### config.mk
export PLATFORM = ihp-sg13g2
export DESIGN_NAME = sram_arbiter
export DESIGN_NICKNAME = d
export VERILOG_FILES = /design/src/rtl/sram_arbiter.sv
export SDC_FILE = /design/constraint.sdc
export NUM_CORES = 1
export LEC_CHECK = 0
export BUFFER_PORTS_ARGS = -buffer_cell sg13g2_buf_4
export CORE_ASPECT_RATIO = 0.5
export CORE_MARGIN = 20
export CORE_UTILIZATION = 50
export DETAILED_ROUTE_END_ITERATION = 8
export PLACE_DENSITY = 0.82
export SLEW_MARGIN = 5
export SYNTH_ARGS = -nofsm -noshare
export SYNTH_HDL_FRONTEND = slang
export SYNTH_SLANG_ARGS = --single-unit
### constraint.sdc
create_clock -name clk -period 1.73 [get_ports clk]
set_clock_uncertainty 0.05 [all_clocks]
set_input_delay 0.0865 -clock clk [delete_from_list [all_inputs] [get_ports clk]]
set_output_delay 0.0865 -clock clk [all_outputs]
set_load 0.01 [all_outputs]
### src/rtl/sram_arbiter.sv
`default_nettype none
// ============================================================================
// Module      : sram_arbiter
// Description : Two-port fair arbiter driving an asynchronous byte-wide SRAM
//               through a setup / strobe / hold / done sequence.
// Revision    : 1.0 - initial release
// ============================================================================
module sram_arbiter #(
  parameter int RD_WAIT  = 1,
  parameter int WR_WIDTH = 1
) (
  input  logic        clk,
  input  logic        reset,
  input  logic        a_req,
  input  logic        a_we,
  input  logic [15:0] a_addr,
  input  logic [7:0]  a_wdata,
  output logic        a_ack,
  output logic [7:0]  a_rdata,
  input  logic        b_req,
  input  logic        b_we,
  input  logic [15:0] b_addr,
  input  logic [7:0]  b_wdata,
  output logic        b_ack,
  output logic [7:0]  b_rdata,
  output logic [15:0] sram_addr,
  output logic [7:0]  sram_dout,
  output logic        sram_dout_en,
  input  logic [7:0]  sram_din,
  output logic        sram_cs1_bar,
  output logic        sram_cs2,
  output logic        sram_we_bar,
  output logic        sram_oe_bar,
  output logic        busy
);

  localparam logic [2:0] c_IDLE    = 3'd0;
  localparam logic [2:0] c_SETUP   = 3'd1;
  localparam logic [2:0] c_RSTROBE = 3'd2;
  localparam logic [2:0] c_WSTROBE = 3'd3;
  localparam logic [2:0] c_WHOLD   = 3'd4;
  localparam logic [2:0] c_DONE    = 3'd5;

  localparam logic [2:0] c_RD_CNT = 3'(RD_WAIT);
  localparam logic [2:0] c_WR_CNT = 3'(WR_WIDTH - 1);

  logic [2:0]  r_state;
  logic [2:0]  r_cnt;
  logic        r_we;
  logic [15:0] r_addr;
  logic [7:0]  r_wdata;
  logic        r_sel_b;
  logic        r_last_b;
  logic [7:0]  r_a_rdata;
  logic [7:0]  r_b_rdata;

  logic [2:0]  w_next;
  logic        w_grant_b;
  logic        w_accept;

  // On contention B wins only when A was granted last.
  assign w_grant_b = b_req && (!a_req || !r_last_b);
  assign w_accept  = (r_state == c_IDLE) && (a_req || b_req);

  always_ff @(posedge clk) begin
    if (reset) begin
      r_state   <= c_IDLE;
      r_cnt     <= 3'd0;
      r_we      <= 1'b0;
      r_addr    <= 16'd0;
      r_wdata   <= 8'd0;
      r_sel_b   <= 1'b0;
      r_last_b  <= 1'b1;
      r_a_rdata <= 8'd0;
      r_b_rdata <= 8'd0;
    end else begin
      r_state <= w_next;
      if (w_next != r_state) begin
        if (w_next == c_RSTROBE)
          r_cnt <= c_RD_CNT;
        else if (w_next == c_WSTROBE)
          r_cnt <= c_WR_CNT;
        else
          r_cnt <= 3'd0;
      end else if (r_cnt != 3'd0) begin
        r_cnt <= r_cnt - 3'd1;
      end
      if (w_accept) begin
        r_sel_b  <= w_grant_b;
        r_last_b <= w_grant_b;
        r_we     <= w_grant_b ? b_we    : a_we;
        r_addr   <= w_grant_b ? b_addr  : a_addr;
        r_wdata  <= w_grant_b ? b_wdata : a_wdata;
      end
      if ((r_state == c_RSTROBE) && (r_cnt == 3'd0)) begin
        if (r_sel_b)
          r_b_rdata <= sram_din;
        else
          r_a_rdata <= sram_din;
      end
    end
  end

  always_comb begin
    w_next = r_state;
    case (r_state)
      c_IDLE:    if (a_req || b_req) w_next = c_SETUP;
      c_SETUP:   w_next = r_we ? c_WSTROBE : c_RSTROBE;
      c_RSTROBE: if (r_cnt == 3'd0) w_next = c_DONE;
      c_WSTROBE: if (r_cnt == 3'd0) w_next = c_WHOLD;
      c_WHOLD:   w_next = c_DONE;
      c_DONE:    w_next = c_IDLE;
      default:   w_next = c_IDLE;
    endcase
  end

  // Controls decode from the state register only, never from the request inputs.
  always_comb begin
    sram_cs1_bar = 1'b1;
    sram_cs2     = 1'b0;
    sram_we_bar  = 1'b1;
    sram_oe_bar  = 1'b1;
    sram_dout_en = 1'b0;
    a_ack        = 1'b0;
    b_ack        = 1'b0;
    busy         = (r_state != c_IDLE);
    case (r_state)
      c_SETUP: begin
        sram_cs1_bar = 1'b0;
        sram_cs2     = 1'b1;
        sram_dout_en = r_we;
      end
      c_RSTROBE: begin
        sram_cs1_bar = 1'b0;
        sram_cs2     = 1'b1;
        sram_oe_bar  = 1'b0;
      end
      c_WSTROBE: begin
        sram_cs1_bar = 1'b0;
        sram_cs2     = 1'b1;
        sram_we_bar  = 1'b0;
        sram_dout_en = 1'b1;
      end
      c_WHOLD: begin
        sram_cs1_bar = 1'b0;
        sram_cs2     = 1'b1;
        sram_dout_en = 1'b1;
      end
      c_DONE: begin
        a_ack = !r_sel_b;
        b_ack = r_sel_b;
      end
      default: ;
    endcase
  end

  assign sram_addr = r_addr;
  assign sram_dout = r_wdata;
  assign a_rdata   = r_a_rdata;
  assign b_rdata   = r_b_rdata;

endmodule
`default_nettype wire
Yosys cells after proc, flatten, opt, wreduce, memory -nomap -nowiden:

Cells that the tools add are included.

* reduce and logical (&&, ||, !) cells: 17
* muxes and demuxes: 18
* equal/unequal tests: 7
* bitwise gates (word level): 1
* add/sub/neg operators: 1

Operators by type and width (count)
* $mux 16: 1
* $mux 3: 5
* $pmux 3 s5: 1
* $eq 3x2->1 const B: 3
* $mux 1: 9
* $mux 8: 1
* $eq 3x3->1 const B: 2
* $logic_not 3->1: 2
* $reduce_bool 3->1: 2
* $reduce_and 2->1: 2
* $reduce_or 4->1: 1
* $eq 3x1->1 const B: 1
* $logic_and 1x1->1: 3
* $logic_not 1->1: 3
* $ne 3x3->1: 1
* $sub 3x1->3 const B: 1
* $logic_or 1x1->1: 2
* $pmux 1 s2: 1
* $reduce_bool 2->1: 1
* $reduce_or 2->1: 1
* $not 1->1: 1

* register bits: 49
* logic and storage cells: 53
* bits of input ports: 62
* output and inout port bits: 48

Depth between registers and ports, before layout:

* word-level depth: 6
* mapped depth: 6

Least setup slack after synthesis:

No wires, ideal clock.

* path kind: register to register
* start point: register r_state[2]
* end point: register r_a_rdata[1], in the netlist a_rdata[1]
* data arrival time: 0.826 ns
* slack: 0.728 ns
* required time: 1.554 ns
* buffers on the path: 1
* library setup time: 0.126 ns
* period minus slack after synthesis: 1.002 ns
* cell stages (with the launch flop): 6
* path through: dfrbpq_1 buf_16 nand2b_2 nor4_2 nand2_1 a21oi_1

* cells in the longest elaborated chain, start to end: 3

RTL lines
* from (decl): RTL line 47 `logic [2:0] r_state;`
* from (signal assigned): RTL line 67 `r_state <= c_IDLE;`
* from (signal assigned): RTL line 77 `r_state <= w_next;`
* $eq 3x2->1: RTL line 95 `if ((r_state == c_RSTROBE) && (r_cnt == 3'd0)) begin`
* $logic_and 1x1->1: RTL line 95
* $reduce_and 2->1 (no line)
* to (signal assigned): RTL line 99 `r_a_rdata <= sram_din;`
* to (decl): RTL line 54 `logic [7:0] r_a_rdata;`

No other way between the ends.
A chain may end at the register's enable or synchronous reset.

Worst setup path in the final report:

* start point: register r_state[1]
* end point: register r_b_rdata[0], in the netlist b_rdata[0]

* cells in the longest elaborated chain, start to end: 3

RTL lines
* $eq 3x2->1: RTL line 95
* $logic_and 1x1->1: RTL line 95
* $reduce_and 2->1 (no line)
* to (signal assigned): RTL line 97 `r_b_rdata <= sram_din;`
* to (decl): RTL line 55 `logic [7:0] r_b_rdata;`

No other way between the ends.

==> metrics.txt <==
Slew @ Worst Pin=410 ps; DRC errors left=0; Peak VDD IR=7.72 mV; initial DRC count=136; Cells after Synth=279; H-tree levels=3; post-synthesis cell type count=28; Final setup viols=0; vias after detailed routing=2,557; fill count=371; max-fanout violation count=0; Initial Util=52.9%; placed cell area=0.00649 sq mm; Num CTS Buffers=9; Final Max Slew Viols=0; Worst EP arrival=1340 ps; crit path time final=1290 ps; largest net degree at the start of global routing=9; worst-path maximum fanout=8; maxcap violations=0; sequential area share after synthesis=52.1%; Post-layout nets=523; Fin Setup TNS=0 ps; Synth-to-Final Area Change=48.2%; WL/cell=24.6 um; pre-CTS WS=515 ps; WS Path Type=flop to flop; Root Driver=buf_4; Synth Register Bits=49; GRT Overall Usage=8.34%; Min-Delay Path Class=input pin to flop; # Taps=0; Core Area=0.00870 sq mm; CTS sink cnt=49; Routed WL=11,500 um; Yosys Warn Count=1; initial antenna violation count=0; latest clock arrival within the worst-skew pair=230 ps; CTS Hold Bufs=10; total gr overflow=0; x dimension of the die=176 um; Peak Freq=775 MHz; RSZ-0062 raised after global routing=false; outcome=complete, no violations; Final Worst Setup Slack=439 ps; # rows=17; Pwr Density=527 mW/mm^2; Max-slew headroom=83.7%; Post-Layout Inst Area=0.00682 sq mm; worst path required time=1780 ps; CP endpoint kind=flop; Final Hold Fails=0; Clock transition at path regs=50 ps; ANT nets after route=0; Resize count post-CTS=0; Syn Area/Cell=16.5 sq um; post-route clock period utilization=74.6%; CTS tree=done; first-pass GRT wire length=17,700 um; Die ar.=0.0190 sq mm; n_diodes=0; Post-CTS Setup Inserts=0; share of cells above drive strength 1=26.4%; startpoint types=flop; Buffers on Ports=109; chip height=108 um; ys flop type=dfrbpq_1; drt via density=5.49; DRT Pass-1 Iters=4; Post-Syn Area=0.00460 sq mm; num ports=110; Longest Clk Path Bufs=2; vias in the first global route=2,607; hpwl dp=9210 um; Pleak=170 nW; Placer Congestion=0.560
[power breakdown]
part | switching [mW] | internal, mW
clock network | 0.254 | 0.204
registers | 0.101 | 1.89
logic | 0.587 | 0.562
[critical path: stages, from the launching register on]
cell and delay [ps]:
dfrbpq_1 200, buf_1 170, nand2b_2 110, nor4_2 370, nand2_1 150, a21oi_1 110
[registers in the layout (all words and copies together), names as in the netlist]
name	flops
sram_addr	16
a_rdata	8
b_rdata	8
sram_dout	8
r_cnt	3
r_state	3
r_last_b	1
r_sel_b	1
r_we	1
[cell usage in the layout (no fill, tap or decap), drive strengths merged, types with 3 or more instances in the layout]
cell / instances
nand3b: 25
nor4: 5
nor3: 5
inv: 41
nand3: 3
buf: 146
o21ai: 32
nor2: 5
nand2b: 3
nand2: 41
dlygate4sd3: 10
dfrbpq: 49
a21oi: 18
a221oi: 26
tiehi: 49
[through the flow]
step / hold WS (ps) / power [mW] / util [%] / cells
finish: 35.5 / 3.59 / 78.5 / 466
global placement: 208 / 3.11 / 74.6 / 440
global route: 16.6 / 3.78 / 78.5 / 466
CTS: 28.6 / 3.62 / 78.5 / 466
floorplan: 142 / 2.59 / - / 327
detailed placement: 209 / 3.15 / 74.6 / 440
[cell type report]
cell class	instances	area (sq um)	area share, %
clock buffers	9	131	1.91
clock inverters	7	38.1	0.558
inverters	34	185	2.71
multi-input cells	171	1770	25.9
flip-flops and latches	49	2400	35.2
tie cells	49	356	5.21
repair buffers	147	1950	28.6
[final timing paths]
kind	startpoint	end	slack (ps)	cells after the start
setup / recovery	r_state[1]	b_rdata[0]	440	5
hold / removal	b_addr[1]	sram_addr[1]	40	3
setup reg to reg	r_state[1]	b_rdata[0]	440	5
hold reg to reg	a_rdata[2]	a_rdata[2]	250	2
[Yosys cell counts (2+ instances only)]
cell / number / area [sq um]
buf_1: 15 / 109
nand3_1: 3 / 27.2
buf_2: 6 / 54.4
a221oi_1: 26 / 377
inv_1: 34 / 185
nor4_1: 3 / 32.7
o21ai_1: 32 / 290
nand2b_1: 2 / 18.1
nand2_1: 41 / 298
a21oi_1: 18 / 163
dfrbpq_1: 49 / 2400
nand4_1: 2 / 21.8
nand3b_1: 25 / 318
nor2_1: 5 / 36.3
nor4_2: 2 / 43.5
nor3_1: 4 / 36.3
[metal layers]
layer | wire length [um] | vias up | track usage (%)
Metal4 | 456 | 2 | 0.102
Metal5 | 12 | - | 0
Metal2 | 6700 | 1134 | 24.5
Metal1 | - | 1335 | -
Metal3 | 4290 | 86 | 10.9
[kinds of logic after synthesis]
logic type	share of synthesized area, %
buffers and inverters	9.38
AO/OA/AOI/OAI	18.3
XOR/XNOR	0.315
AND/OR/NAND/NOR	19.7
flip-flops	52.1
other	0.158
No activity file was read; power rests on OpenSTA's default activity.
